File: src/rtl/vram_pkg.sv
// Shared types for the VRAM arbiter: FSM states, grant kinds and the controller address width.
package vram_pkg;
  localparam int MC_ADDR_W = 23;

  typedef enum logic [2:0] {IDLE, ISSUE, WAIT_HI, WAIT_LO, DONE} arb_state_t;
  typedef enum logic [1:0] {GNT_NONE, GNT_VDP, GNT_HR, GNT_REF} grant_t;
endpackage

File: src/rtl/vram_arbiter_refresh_scheduler.sv
// Refresh credit generator: one credit every REFRESH_INTERVAL clocks, debt saturating at 7.
module refresh_scheduler #(
  parameter int REFRESH_INTERVAL = 840,
  parameter int MAX_PENDING      = 4
) (
  input  logic       clk,
  input  logic       reset,
  input  logic       consume,
  output logic [2:0] debt,
  output logic       urgent,
  output logic       pending
);
  localparam int CNT_W = (REFRESH_INTERVAL > 1) ? $clog2(REFRESH_INTERVAL) : 1;

  logic [CNT_W-1:0] cnt;
  logic             credit;

  assign credit = (cnt == CNT_W'(REFRESH_INTERVAL - 1));

  // A credit and a consume landing together cancel out.
  always_ff @(posedge clk) begin
    if (reset) begin
      cnt  <= '0;
      debt <= '0;
    end else begin
      cnt <= credit ? '0 : cnt + CNT_W'(1);
      if (credit && !consume && debt != 3'd7)
        debt <= debt + 3'd1;
      else if (consume && !credit && debt != 3'd0)
        debt <= debt - 3'd1;
    end
  end

  assign urgent  = (debt >= 3'(MAX_PENDING));
  assign pending = (debt != 3'd0);
endmodule

File: src/rtl/vram_arbiter.sv
// Sequences the single memory_controller port between VDP byte accesses, high-res 32-bit
// fetches and refresh, using a req/ack handshake per client.
module vram_arbiter
  import vram_pkg::*;
#(
  parameter int REFRESH_INTERVAL = 840,
  parameter int MAX_PENDING      = 4
) (
  input  logic                 clk,
  input  logic                 reset,
  input  logic                 vdp_req,
  input  logic                 vdp_we,
  input  logic [16:0]          vdp_addr,
  input  logic [7:0]           vdp_wdata,
  output logic [7:0]           vdp_rdata,
  output logic                 vdp_ack,
  input  logic                 hr_req,
  input  logic [16:0]          hr_addr,
  output logic [31:0]          hr_rdata,
  output logic                 hr_ack,
  output logic                 mc_read,
  output logic                 mc_write,
  output logic                 mc_refresh,
  output logic [MC_ADDR_W-1:0] mc_addr,
  output logic [15:0]          mc_din,
  output logic [1:0]           mc_wdm,
  input  logic [15:0]          mc_dout,
  input  logic [31:0]          mc_dout32,
  input  logic                 mc_busy,
  output logic [2:0]           refresh_debt,
  output arb_state_t           dbg_state
);
  // Handshake: a client raises req and holds it (with its fields) until it sees a 1-cycle
  // ack; read data is valid in the ack cycle. A req still high after ack is a new request.

  arb_state_t           state, state_nxt;
  grant_t               grant, gnt_nxt;
  logic                 consume, urgent, pending;
  logic                 lat_we, lat_hi;
  logic [MC_ADDR_W-1:0] lat_addr;
  logic [15:0]          lat_din;
  logic [1:0]           lat_wdm;
  logic                 issue;

  refresh_scheduler #(
    .REFRESH_INTERVAL(REFRESH_INTERVAL),
    .MAX_PENDING     (MAX_PENDING)
  ) u_refresh (
    .clk    (clk),
    .reset  (reset),
    .consume(consume),
    .debt   (refresh_debt),
    .urgent (urgent),
    .pending(pending)
  );

  always_comb begin
    state_nxt = state;
    gnt_nxt   = GNT_NONE;
    consume   = 1'b0;
    case (state)
      IDLE: begin
        if (!mc_busy) begin
          if (urgent)       gnt_nxt = GNT_REF;
          else if (hr_req)  gnt_nxt = GNT_HR;
          else if (vdp_req) gnt_nxt = GNT_VDP;
          else if (pending) gnt_nxt = GNT_REF;
          if (gnt_nxt != GNT_NONE) state_nxt = ISSUE;
        end
      end
      ISSUE:   state_nxt = WAIT_HI;
      WAIT_HI: if (mc_busy)  state_nxt = WAIT_LO;
      WAIT_LO: if (!mc_busy) state_nxt = DONE;
      DONE: begin
        state_nxt = IDLE;
        consume   = (grant == GNT_REF);
      end
      default: state_nxt = IDLE;
    endcase
  end

  always_ff @(posedge clk) begin
    if (reset) begin
      state     <= IDLE;
      grant     <= GNT_NONE;
      lat_we    <= 1'b0;
      lat_hi    <= 1'b0;
      lat_addr  <= '0;
      lat_din   <= '0;
      lat_wdm   <= '0;
      vdp_rdata <= '0;
      hr_rdata  <= '0;
    end else begin
      state <= state_nxt;
      // Request fields are frozen here; later changes by the client are ignored.
      if (state == IDLE && state_nxt == ISSUE) begin
        grant <= gnt_nxt;
        case (gnt_nxt)
          GNT_VDP: begin
            lat_we   <= vdp_we;
            lat_hi   <= vdp_addr[0];
            lat_addr <= {7'b0, vdp_addr[16:1]};
            lat_din  <= {vdp_wdata, vdp_wdata};
            lat_wdm  <= {~vdp_addr[0], vdp_addr[0]};
          end
          GNT_HR: begin
            lat_we   <= 1'b0;
            lat_hi   <= 1'b0;
            lat_addr <= {6'b0, hr_addr};
            lat_din  <= '0;
            lat_wdm  <= 2'b00;
          end
          default: begin
            lat_we   <= 1'b0;
            lat_hi   <= 1'b0;
            lat_addr <= '0;
            lat_din  <= '0;
            lat_wdm  <= 2'b00;
          end
        endcase
      end
      if (state == WAIT_LO && !mc_busy) begin
        if (grant == GNT_VDP && !lat_we) vdp_rdata <= lat_hi ? mc_dout[15:8] : mc_dout[7:0];
        if (grant == GNT_HR)             hr_rdata  <= mc_dout32;
      end
    end
  end

  assign issue      = (state == ISSUE);
  assign mc_read    = issue && ((grant == GNT_VDP && !lat_we) || grant == GNT_HR);
  assign mc_write   = issue && grant == GNT_VDP && lat_we;
  assign mc_refresh = issue && grant == GNT_REF;
  assign mc_addr    = issue ? lat_addr : '0;
  assign mc_din     = issue ? lat_din : '0;
  assign mc_wdm     = issue ? lat_wdm : 2'b00;
  assign vdp_ack    = (state == DONE) && (grant == GNT_VDP);
  assign hr_ack     = (state == DONE) && (grant == GNT_HR);
  assign dbg_state  = state;
endmodule

File: config.mk
export PLATFORM = asap7
export DESIGN_NAME = vram_arbiter
export DESIGN_NICKNAME = d
export VERILOG_FILES = /design/src/rtl/vram_pkg.sv /design/src/rtl/vram_arbiter_refresh_scheduler.sv /design/src/rtl/vram_arbiter.sv
export SDC_FILE = /design/constraint.sdc
export NUM_CORES = 1
export LEC_CHECK = 0
export BUFFER_PORTS_ARGS = -buffer_cell BUFx2_ASAP7_75t_R
export CAP_MARGIN = 20
export CORE_ASPECT_RATIO = 1.2
export CORE_MARGIN = 2
export CORE_UTILIZATION = 54
export CORNER = TC
export CTS_CLUSTER_SIZE = 25
export DETAILED_ROUTE_END_ITERATION = 16
export PLACE_DENSITY = 0.87
export SYNTH_ARGS = -nofsm -noshare
export SYNTH_HDL_FRONTEND = slang
export SYNTH_SLANG_ARGS = --single-unit
File: constraint.sdc
# times in ps, capacitances in fF
create_clock -name clk -period 508 [get_ports clk]
set_clock_uncertainty 10 [all_clocks]
set_input_delay 76.2 -clock clk [delete_from_list [all_inputs] [get_ports clk]]
set_output_delay 76.2 -clock clk [all_outputs]
set_load 1 [all_outputs]
# Yosys cells after proc, flatten, opt, wreduce, memory -nomap -nowiden
# Cells that the tools add are included.
totals:
  wordCells: 78
  out_inout_bits: 92
  input_bits: 96
  ff_bits: 101
classes:
  n_reduce_logical: 25
  muxes: 25
  n_eq_ne: 12
  bitwise_logic: 1
  magnitude_cmp: 1
  addsub: 3
ops:
  columns: ["cell", "n"]
  rows:
  - ["17-bit case mux with 2 select lines", 1]
  - ["16-bit 2-to-1 mux", 2]
  - ["23-bit 2-to-1 mux", 1]
  - ["2-bit 2-to-1 mux", 10]
  - ["3-bit 2-to-1 mux", 6]
  - ["1-bit logical AND", 13]
  - ["3-bit case mux with 4 select lines", 1]
  - ["10-bit by 1-bit adder with 10-bit output (second input constant)", 1]
  - ["10-bit equality test (second input constant)", 1]
  - ["8-bit 2-to-1 mux", 1]
  - ["2-bit equality test (second input constant)", 3]
  - ["3-bit by 1-bit equality test with 1-bit output (second input constant)", 2]
  - ["3-bit by 2-bit equality test with 1-bit output (second input constant)", 2]
  - ["2-bit by 1-bit equality test with 1-bit output (second input constant)", 2]
  - ["1-bit zero test", 4]
  - ["2-bit AND reduction", 2]
  - ["2-bit nonzero test", 2]
  - ["3-bit by 1-bit adder with 3-bit output (second input constant)", 1]
  - ["3-bit equality test (second input constant)", 1]
  - ["3-bit >= comparator (second input constant)", 1]
  - ["3-bit zero test", 1]
  - ["1-bit 2-to-1 mux", 3]
  - ["3-bit != test (second input constant)", 1]
  - ["3-bit nonzero test", 1]
  - ["other kinds (4)", 4]

# Logic depth before layout (Yosys ltp)
# Gate-level depths: netlist (run 1).
depth:
  depth_word: 13
  mapped_depth: 8

# By module
# A second synthesis (run 1) with hierarchy kept.
unflattened:
  hier_cells: 545
  hier_area_um2: 64.998
by_module_without_submodules:
  columns: ["module", "area_per_inst_um2", "seq_area_each_um2", "instances", "cells_each"]
  rows:
  - ["vram_arbiter", 54.442, 21.287, 1, 461]
  - ["refresh_scheduler", 10.556, 3.791, 1, 84]

# Worst setup path after synthesis (run 1)
# OpenSTA, ideal clock, no wires.
synth_path:
  kind: "register to output"
  from: "reg state[2] (netlist: dbg_state[2])"
  to: "out mc_din[10]"
  slack_ps: 177.0
  t_arrival_ps: 244.8
  required_time_ps: 421.8
  n_path_buf: 3
  path_stages_with_launch: 7
  cell_sequence: "DFFHQNx1 INVx2 OR3x1 BUFx2 BUFx2 NOR2x1 BUFx2"
synth_between:
  elab_chain_len: 2
synth_rtl:
  columns: ["item", "line_no", "rtl"]
  rows:
  - ["from (decl)", "vram_arbiter.sv:36", "arb_state_t state, state_nxt;"]
  - ["from (signal assigned)", "vram_arbiter.sv:94", "state <= state_nxt;"]
  - ["3-bit by 1-bit equality test with 1-bit output", "vram_arbiter.sv:129", "assign issue = (state == ISSUE);"]
  - ["16-bit 2-to-1 mux", "vram_arbiter.sv:134", "assign mc_din = issue ? lat_din : '0;"]
  - ["to (decl)", "vram_arbiter.sv:25", "output logic [15:0] mc_din,"]
# No other way between the ends.

# Final worst setup path (run 1)
layout_path:
  from: "reg state[2] (netlist: dbg_state[2])"
  to: "out mc_addr[3]"
layout_between:
  elab_chain_len: 2
layout_rtl:
  columns: ["item", "line_no", "rtl"]
  rows:
  - ["3-bit by 1-bit equality test with 1-bit output", "vram_arbiter.sv:129", null]
  - ["23-bit 2-to-1 mux", "vram_arbiter.sv:133", "assign mc_addr = issue ? lat_addr : '0;"]
  - ["to (decl)", "vram_arbiter.sv:24", "output logic [MC_ADDR_W-1:0] mc_addr,"]
# No other way between the ends.

==> results.ini, run 1 <==
[status]
status=complete, no violations

[clock_tree]
worstSkewPairLatency_ps=64
cts_buffers=9
clk_pin_slew_ps=27
cts_resized=0
cts_tree=built
clock_sinks=86
cts_htree_levels=3
clockBufferDepth=2
cts-root-buf=BUFx4
post_cts.repair.setup_buffers=0
cts_hold_buf=0

[critical_path]
worstSetupStartpointType=flip-flop
worstSetupEndpointType=output port
crit_fanout=16
rrSetupSlack_ps=141
critPathKind=reg2out
arrival_ps=362
required_ps=422

[min_path]
min_path_type=in2reg

[drt]
viasPerCell=6.90
drc=0
drt-total-wl_mm=1.58
vias=5022
drt-pass1-iter-count=4
m4_wirelength_um=255
drt_iter0_drc=147
wl_m3_um=662
wire_per_inst_um=2.17
ant_nets=0
m2Wirelength_um=533

[pwr]
combPwrFrac=0.133
p_sw_uw=101
swShare=0.253
internal_power_uw=296
p_seq_frac=0.539
ir_drop_uv=3160
clkPwrFrac=0.329
power_density_nw_per_um2=5330
cellLeakagePower_uw=0.0716

[logic_synthesis]
synth_top_cell_by_area=DFFHQNx1
synth-compound-area-share=0.283
synth_top_cell_area_share=0.417
syn-cell-area_um2=60.2
yosysWarnings=1
synthArstFlopShare=0
synth_cell_type_count=33
synth_most_common_cell=INVx1
ys.flop_type=DFFHQNx1
synth_comb_area_leader=compound AO/OA/AOI/OAI gates
synth_adder_area_share=0
synth_seq_cells=86
syn_area_per_cell_um2=0.123
netlist_instances=488
synth_xor_area_frac=0.0109
ys_seq_area_frac=0.417
synth_common_cells=INVx1, DFFHQNx1, OA211x2, AO21x1, BUFx2
synth.area.top_cells=DFFHQNx1, OA211x2, AO21x1
synthSimpleGateAreaFrac=0.161

[layout]
drive_gt1_frac=0.478
areaGrowthSynthToFinish_pct=23.8
finalNetCount=735
num_antenna_cells=0
design_area_um2=74.5
fillers=581

[die]
die_w_um=13.6
die_y_um=15.6
io_pins=188
core_area_um2=108
rows=42
start_util=0.555
dieArea_um2=212

[sta]
worst_pin_slew_ps=230
finalHoldViolCount=0
layout_worst_path_cycle_share=0.882
rsz0062_at_grt=no
fin_tns_setup_ps=0
layout_min_cycle_time_ps=448
fmax_mhz=2230
relSlewSlack=0.281
setup_violations=0
hold_ws_ps=22.3
slew_viol_final=0

[grt]
grt_pass1_wl_mm=2.39
grt_pass1_vias=4665
grt_max_degree=76
grt_usage=0.0870
grt_overflow=0

[place]
post_dp_cell_area_um2=72.6
gp_congestion=0.564
port_buffers=181
hpwl_mm=1.25

[flow_run]
max-cap-violations=0

final timing paths:
kind / start / depth (start not counted) / to
max reg2reg: grant[1] / 4 / hr_rdata[18]
min: reset / 2 / u_refresh.debt[1]
max: dbg_state[2] / 5 / mc_addr[3]
min reg2reg: u_refresh.cnt[2] / 2 / u_refresh.cnt[2]
flip-flops by register name (all words and copies together) (netlist names):
register and flops:
grant 2, hr_rdata 32, u_refresh.cnt 10, vdp_rdata 8, lat_wdm 1, lat_addr 17
u_refresh.debt 3, dbg_state 3, lat_din 8, lat_hi 1, lat_we 1
cells in the final DEF (no fill, tap or decap), drive strengths merged:
master and instances:
BUF 195, INV 96, DFFHQN 86, OA211 58
AO21 51, NOR2 31, AND2 29, AO221 17
AO22 12, AND3 11, OR3 9, NAND2 7
OR4 6, TIELO 6, OAI21 5, OA21 4
AND4 4, AND5 3, AOI21 3, XNOR2 3
OR2 2, OR5 2, NAND3 1, AO32 1
AOI211 1, XOR2 1
routing by layer:
layer / track usage / vias up / part of all wire
M3: 0.154 / 454 / 0.42
M4: 0.0546 / 114 / 0.16
M6: 0 / 0 / 0
M1: - / 1936 / -
M7: 0 / - / 0
M2: 0.177 / 2518 / 0.34
M5: 0.0466 / 0 / 0.083
per-stage QoR:
stage                     instances  power, uW  utilization  setup WS [ps]
after floorplan                 493        259            -            177
after global placement          712        274        0.670            145
after detailed placement        712        275        0.670            136
after CTS                       728        397        0.687           63.7
after global routing            728        407        0.687           42.5
final                           728        397        0.687           60.0
power by group through the flow:
stage | Combinational [uW] | Sequential [uW] | Clock, uW
6_report | 52.6 | 214 | 130
3_5_place_dp | 52.4 | 222 | 0
4_1_cts | 52.6 | 214 | 131
2_1_floorplan | 38.0 | 221 | 0
3_3_place_gp | 51.6 | 222 | 0
5_1_grt | 55.3 | 214 | 137
kinds of logic (layout without fill, tap and decap cells):
| logic type | Yosys count | after routing |
|---|---|---|
| AOI/OAI and AO/OA | 152 | 152 |
| xor gates and xnor gates | 4 | 4 |
| and+or+nand+nor | 105 | 105 |
| DFF | 86 | 86 |
| other | 1 | 6 |
| buffers and inverters | 140 | 291 |
cell type report:
type	count	area, um^2	area share
multi-input cells	261	27.4	0.368
flip-flops and latches	86	25.1	0.337
repair buffers	183	13.4	0.180
inverters	92	4.05	0.0544
well taps	84	2.45	0.0329
clock buffers	12	1.55	0.0208
clock inverters	4	0.321	0.00431
tie cells	6	0.262	0.00352
worst max-delay path: stages (launching register included):
cell	delay [ps]
DFFHQNx1	75
INVx2	24
OR3x1	86
BUFx3	64
NOR2x1	18
BUFx2	23
(Power assumes the default switching activity.)
==> run 2, diff against run 1 <==
CORE_ASPECT_RATIO = 0.7   (was 1.2)
CTS_CLUSTER_DIAMETER = 50   (was not set)
==> results.ini, run 2 (synthesis gave the netlist of run 1 again) <==
[die]
io_pins=188  ; unchanged
die_w_um=16.6  ; +22%
rows=32  ; -24%
core_area_um2=108  ; -0.13%
start_util=0.556  ; +0.000749
dieArea_um2=213  ; +0.47%
die_y_um=12.8  ; -18%

[grt]
grt_overflow=0  ; unchanged
grt_pass1_vias=4659  ; -0.13%
grt_pass1_wl_mm=2.43  ; +1.8%
grt_usage=0.0885  ; +0.00150
grt_max_degree=76  ; unchanged

[critical_path]
critPathMaxStageDelay_ps=77  ; -9 ps
worstSetupStartpointType=flip-flop
path_cells=INVx2 > OR3x1 > BUFx3 > OR4x1 > INVx1 > BUFx2
path_buf_inv=4  ; +1
cp_top_family=buffers and inverters
required_ps=422  ; about the same
arrival_ps=316  ; -46 ps
crit_fanout=17  ; +1
worstSetupEndpointType=output port
crit_slowest_cell=DFFHQNx1
critPathKind=reg2out

[place]
hpwl_mm=1.25  ; -0.32%
dp_slack_ps=147  ; +11.0 ps
port_buffers=181  ; unchanged
gp_congestion=0.584  ; +3.5%

[flow_run]
max-cap-violations=0  ; unchanged

[sta]
fin_tns_setup_ps=0  ; unchanged
setup_violations=0  ; unchanged
layout_worst_path_cycle_share=0.792  ; -0.0900
worst_pin_slew_ps=225  ; -5.41 ps
post-route-worst-setup-slack_ps=106  ; +45.7 ps
relSlewSlack=0.298  ; +0.0169
layout_min_cycle_time_ps=402  ; -45.7 ps
slew_viol_final=0  ; unchanged
rsz0062_at_grt=no
fmax_mhz=2490  ; +11%
finalHoldViolCount=0  ; unchanged

[clock_tree]
cts_htree_levels=3  ; unchanged
cts_hold_buf=0  ; unchanged
clock_sinks=86  ; unchanged
post_cts.repair.setup_buffers=0  ; unchanged
cts-root-buf=BUFx4
cts_resized=0  ; unchanged
cts_tree=built
cts_buffers=9  ; unchanged
worstSkewPairLatency_ps=64  ; about the same
clockBufferDepth=2  ; unchanged
clk_pin_slew_ps=26  ; about the same

[drt]
viasPerCell=6.96  ; +0.94%
wire_per_inst_um=2.26  ; +3.8%
vias=4937  ; -1.7%
drc=0  ; unchanged
ant_nets=0  ; unchanged
drt-pass1-iter-count=5  ; +1
drt-total-wl_mm=1.60  ; +1.1%
drt_iter0_drc=231  ; +57%

[layout]
top_register=hr_rdata
final_common_cell=BUFx2
final_cell_mix=BUFx2, INVx1, DFFHQNx1, OA211x2, AO21x1
fillers=573  ; -1.4%
largestRegisters=hr_rdata: 32 flops, lat_addr: 17 flops, u_refresh.cnt: 10 flops
largest_reg_flops=32  ; unchanged
areaGrowthSynthToFinish_pct=23.8  ; about the same
finalNetCount=736  ; +0.14%
num_antenna_cells=0  ; unchanged
drive_gt1_frac=0.479  ; +0.000809

[pwr]
ir_drop_uv=1780  ; -44%
cellLeakagePower_uw=0.0722  ; +0.89%
power_density_nw_per_um2=5530  ; +3.9%

[min_path]
min_path_type=in2reg

[status]
status=complete, no violations

[run 2: layout make-up]
cell class              count  area [um^2]  share of cell area
inverters                  92         4.05              0.0544
clock buffers              14         1.95              0.0262
clock inverters             2        0.394             0.00529
well taps                  64         1.87              0.0251
tie cells                   6        0.262             0.00353
repair buffers            184         13.5               0.181
multi-input cells         261         27.4               0.368
flip-flops and latches     86         25.1               0.337
[run 2: path summary, 6_finish.rpt]
path | start | cells after the start | to | slack, ps
hold reg to reg | u_refresh.cnt[2] | 2 | u_refresh.cnt[2] | 60
setup / recovery | dbg_state[2] | 6 | mc_write | 106
hold / removal | reset | 2 | u_refresh.debt[1] | 23
setup reg to reg | grant[1] | 4 | hr_rdata[11] | 144
[run 2: per-layer routing]
layer  global-route usage  wire (um)  vias up  share of wire
M5                 0.0350        108        0          0.067
M4                 0.0680        288       96           0.18
M1                      -          -     1938              -
M2                  0.186        578     2470           0.36
M3                  0.149        626      433           0.39
M7                      0          0        -              0
M6                      0          0        0              0
[run 2: per-stage QoR]
stage                     std cells  utilization  total power (uW)  hold slack (ps)  area [um^2]
final                           709        0.688               412             23.4         74.4
after global routing            709        0.688               422             18.7         74.4
after CTS                       709        0.688               413             20.7         74.4
after detailed placement        693        0.666               275             60.1         72.1
after global placement          693        0.666               274             58.4         72.1
after floorplan                 493            -               259             57.1         60.4
[run 2: power by group]
part	leakage [uW]	internal (uW)	switching, uW	total, uW
clock	0.00283	75.6	70.0	146
sequential	0.0190	208	5.44	214
combinational	0.0504	27.6	25.3	53.0
==> run 3, diff against run 2 <==
CORE_UTILIZATION = 45   (was 54)
PLACE_DENSITY = 0.78   (was 0.87)
clock period = 350 ps   (was 508 ps; I/O delays follow)
==> results.ini, run 3 (synthesis gave the netlist of run 1 again) <==
[layout]
top_register=hr_rdata
final_common_cell=BUFx2
drive_gt1_frac=0.489  ; +0.0102
fillers=703  ; +23%
largest_reg_flops=32  ; unchanged
areaGrowthSynthToFinish_pct=24.6
finalNetCount=745  ; +1.2%
design_area_um2=75.0  ; +0.69%
largestRegisters=hr_rdata: 32 flops, lat_addr: 17 flops, u_refresh.cnt: 10 flops
final_cell_mix=BUFx2, INVx1, DFFHQNx1, OA211x2, AO21x1
num_antenna_cells=0  ; unchanged

[sta]
setup_violations=0  ; unchanged
relSlewSlack=0.351  ; +0.0529
slew_viol_final=0  ; unchanged
finalHoldViolCount=0  ; unchanged
hold_ws_ps=5.76  ; -17.6 ps
layout_min_cycle_time_ps=334
layout_worst_path_cycle_share=0.954
post-route-worst-setup-slack_ps=16.0  ; -89.7 ps
worst_pin_slew_ps=208  ; -16.9 ps
fmax_mhz=2990
rsz0062_at_grt=no
fin_tns_setup_ps=0  ; unchanged

[status]
status=complete, no violations

[pwr]
cellLeakagePower_uw=0.0732  ; +1.4%
power_density_nw_per_um2=7450  ; +35%
ir_drop_uv=2230  ; +25%

[drt]
wire_per_inst_um=2.24  ; -0.97%
viasPerCell=6.87  ; -1.4%
ant_nets=0  ; unchanged
vias=4972  ; +0.71%
drt-total-wl_mm=1.62  ; +1.1%
drt_iter0_drc=210  ; -9.1%
drt-pass1-iter-count=4  ; -1
drc=0  ; unchanged

[flow_run]
max-cap-violations=0  ; unchanged

[grt]
grt_usage=0.0780  ; -0.0105
grt_pass1_wl_mm=2.43  ; -0.16%
grt_overflow=0  ; unchanged
grt_max_degree=42  ; -45%
grt_pass1_vias=4679  ; +0.43%

[die]
io_pins=188  ; unchanged
dieArea_um2=244  ; +14%
rows=35  ; +9.4%
core_area_um2=130  ; +20%
start_util=0.464  ; -0.0916
die_w_um=17.8  ; +7.2%
die_y_um=13.7  ; +6.6%

[critical_path]
path_buf_inv=2  ; -2
crit_slowest_cell=DFFHQNx1
worstSetupStartpointType=flip-flop
crit_fanout=10  ; -7
worstSetupEndpointType=output port
required_ps=288  ; -134 ps
regToRegEndpoint=lat_addr[7]
critPathMaxStageDelay_ps=67  ; -10 ps
r2r-start=dbg_state[2]
reg2reg_depth=5  ; +1
arrival_ps=271  ; -45 ps
rrSetupSlack_ps=40  ; -104 ps
path_cells=INVx1 > AND3x1 > OA21x2 > BUFx2
cp_top_family=flip-flops
critPathKind=reg2out

[place]
gp_congestion=0.580  ; -0.74%
port_buffers=181  ; unchanged
dp_slack_ps=40.1  ; -107 ps
post_dp_cell_area_um2=72.7  ; +0.81%
hpwl_mm=1.27  ; +1.7%

[min_path]
min_from=mc_dout32[28]
min_path_type=in2reg
hold_depth=2  ; unchanged
min_to=hr_rdata[28]

[clock_tree]
cts_htree_levels=3  ; unchanged
cts_tree=built
clk_pin_slew_ps=28  ; about the same
clock_sinks=86  ; unchanged
cts-root-buf=BUFx4
clockBufferDepth=2  ; unchanged
worstSkewPairLatency_ps=65  ; about the same
cts_buffers=9  ; unchanged

==> run 3: cell count changes in the layout (fill, tap and decap cells not counted), sizes merged <==
cell	previous run	this run
BUF	198	205
INV	93	96
CKINVDC	1	0
==> run 3: stage by stage <==
stage,util,cells,power [uW]
detailed placement,0.561,703,401
global route,0.578,724,574
CTS,0.575,721,558
global placement,0.561,703,400
floorplan,-,493,376
finish,0.578,724,559
==> run 3: power by group <==
group | leakage (uW) | total, uW | internal (uW) | switching, uW
combinational | 0.0524 | 81.8 | 43.7 | 38.0
sequential | 0.0190 | 309 | 302 | 7.45
clock | 0.00185 | 167 | 65.7 | 102
==> run 3: cell type report <==
type	instances	area [um^2]	share of cell area
Clock buffer	12	1.22	0.0163
Clock inverter	4	0.365	0.00486
Multi-Input combinational cell	261	27.4	0.365
Tap cell	70	2.04	0.0272
Inverter	92	4.07	0.0543
Sequential cell	86	25.1	0.335
Timing Repair Buffer	193	14.5	0.194
Tie cell	6	0.262	0.00350
==> run 3: worst max-delay path by stage <==
stage                       from            to  slack [ps]  cells past startpoint
global placement         mc_busy   lat_addr[9]          43                      6
floorplan           dbg_state[2]    mc_din[10]          43                      6
detailed placement       mc_busy  lat_addr[11]          40                      6
global route            grant[0]       mc_read           1                      4
CTS                 dbg_state[1]    mc_din[11]        -0.4                      5
finish                  grant[0]       mc_read          16                      4
==> run 3: layer usage <==
layer / wire length [um] / global-route usage / share of wire / vias up
M2: 649 / 0.174 / 0.40 / 2536
M7: 0 / 0 / 0 / -
M6: 0 / 0 / 0 / 0
M1: - / - / - / 1956
M3: 617 / 0.130 / 0.38 / 390
M5: 111 / 0.0284 / 0.069 / 0
M4: 241 / 0.0539 / 0.15 / 90
==> run 3: timing repair <==
action,4_1_cts,5_1_grt
setup buffers,1,3
hold buffers,1,0
setup endpoints to repair,37,37
pin swaps,0,1
resized for setup,5,3
endpoints found under the hold margin,4,0
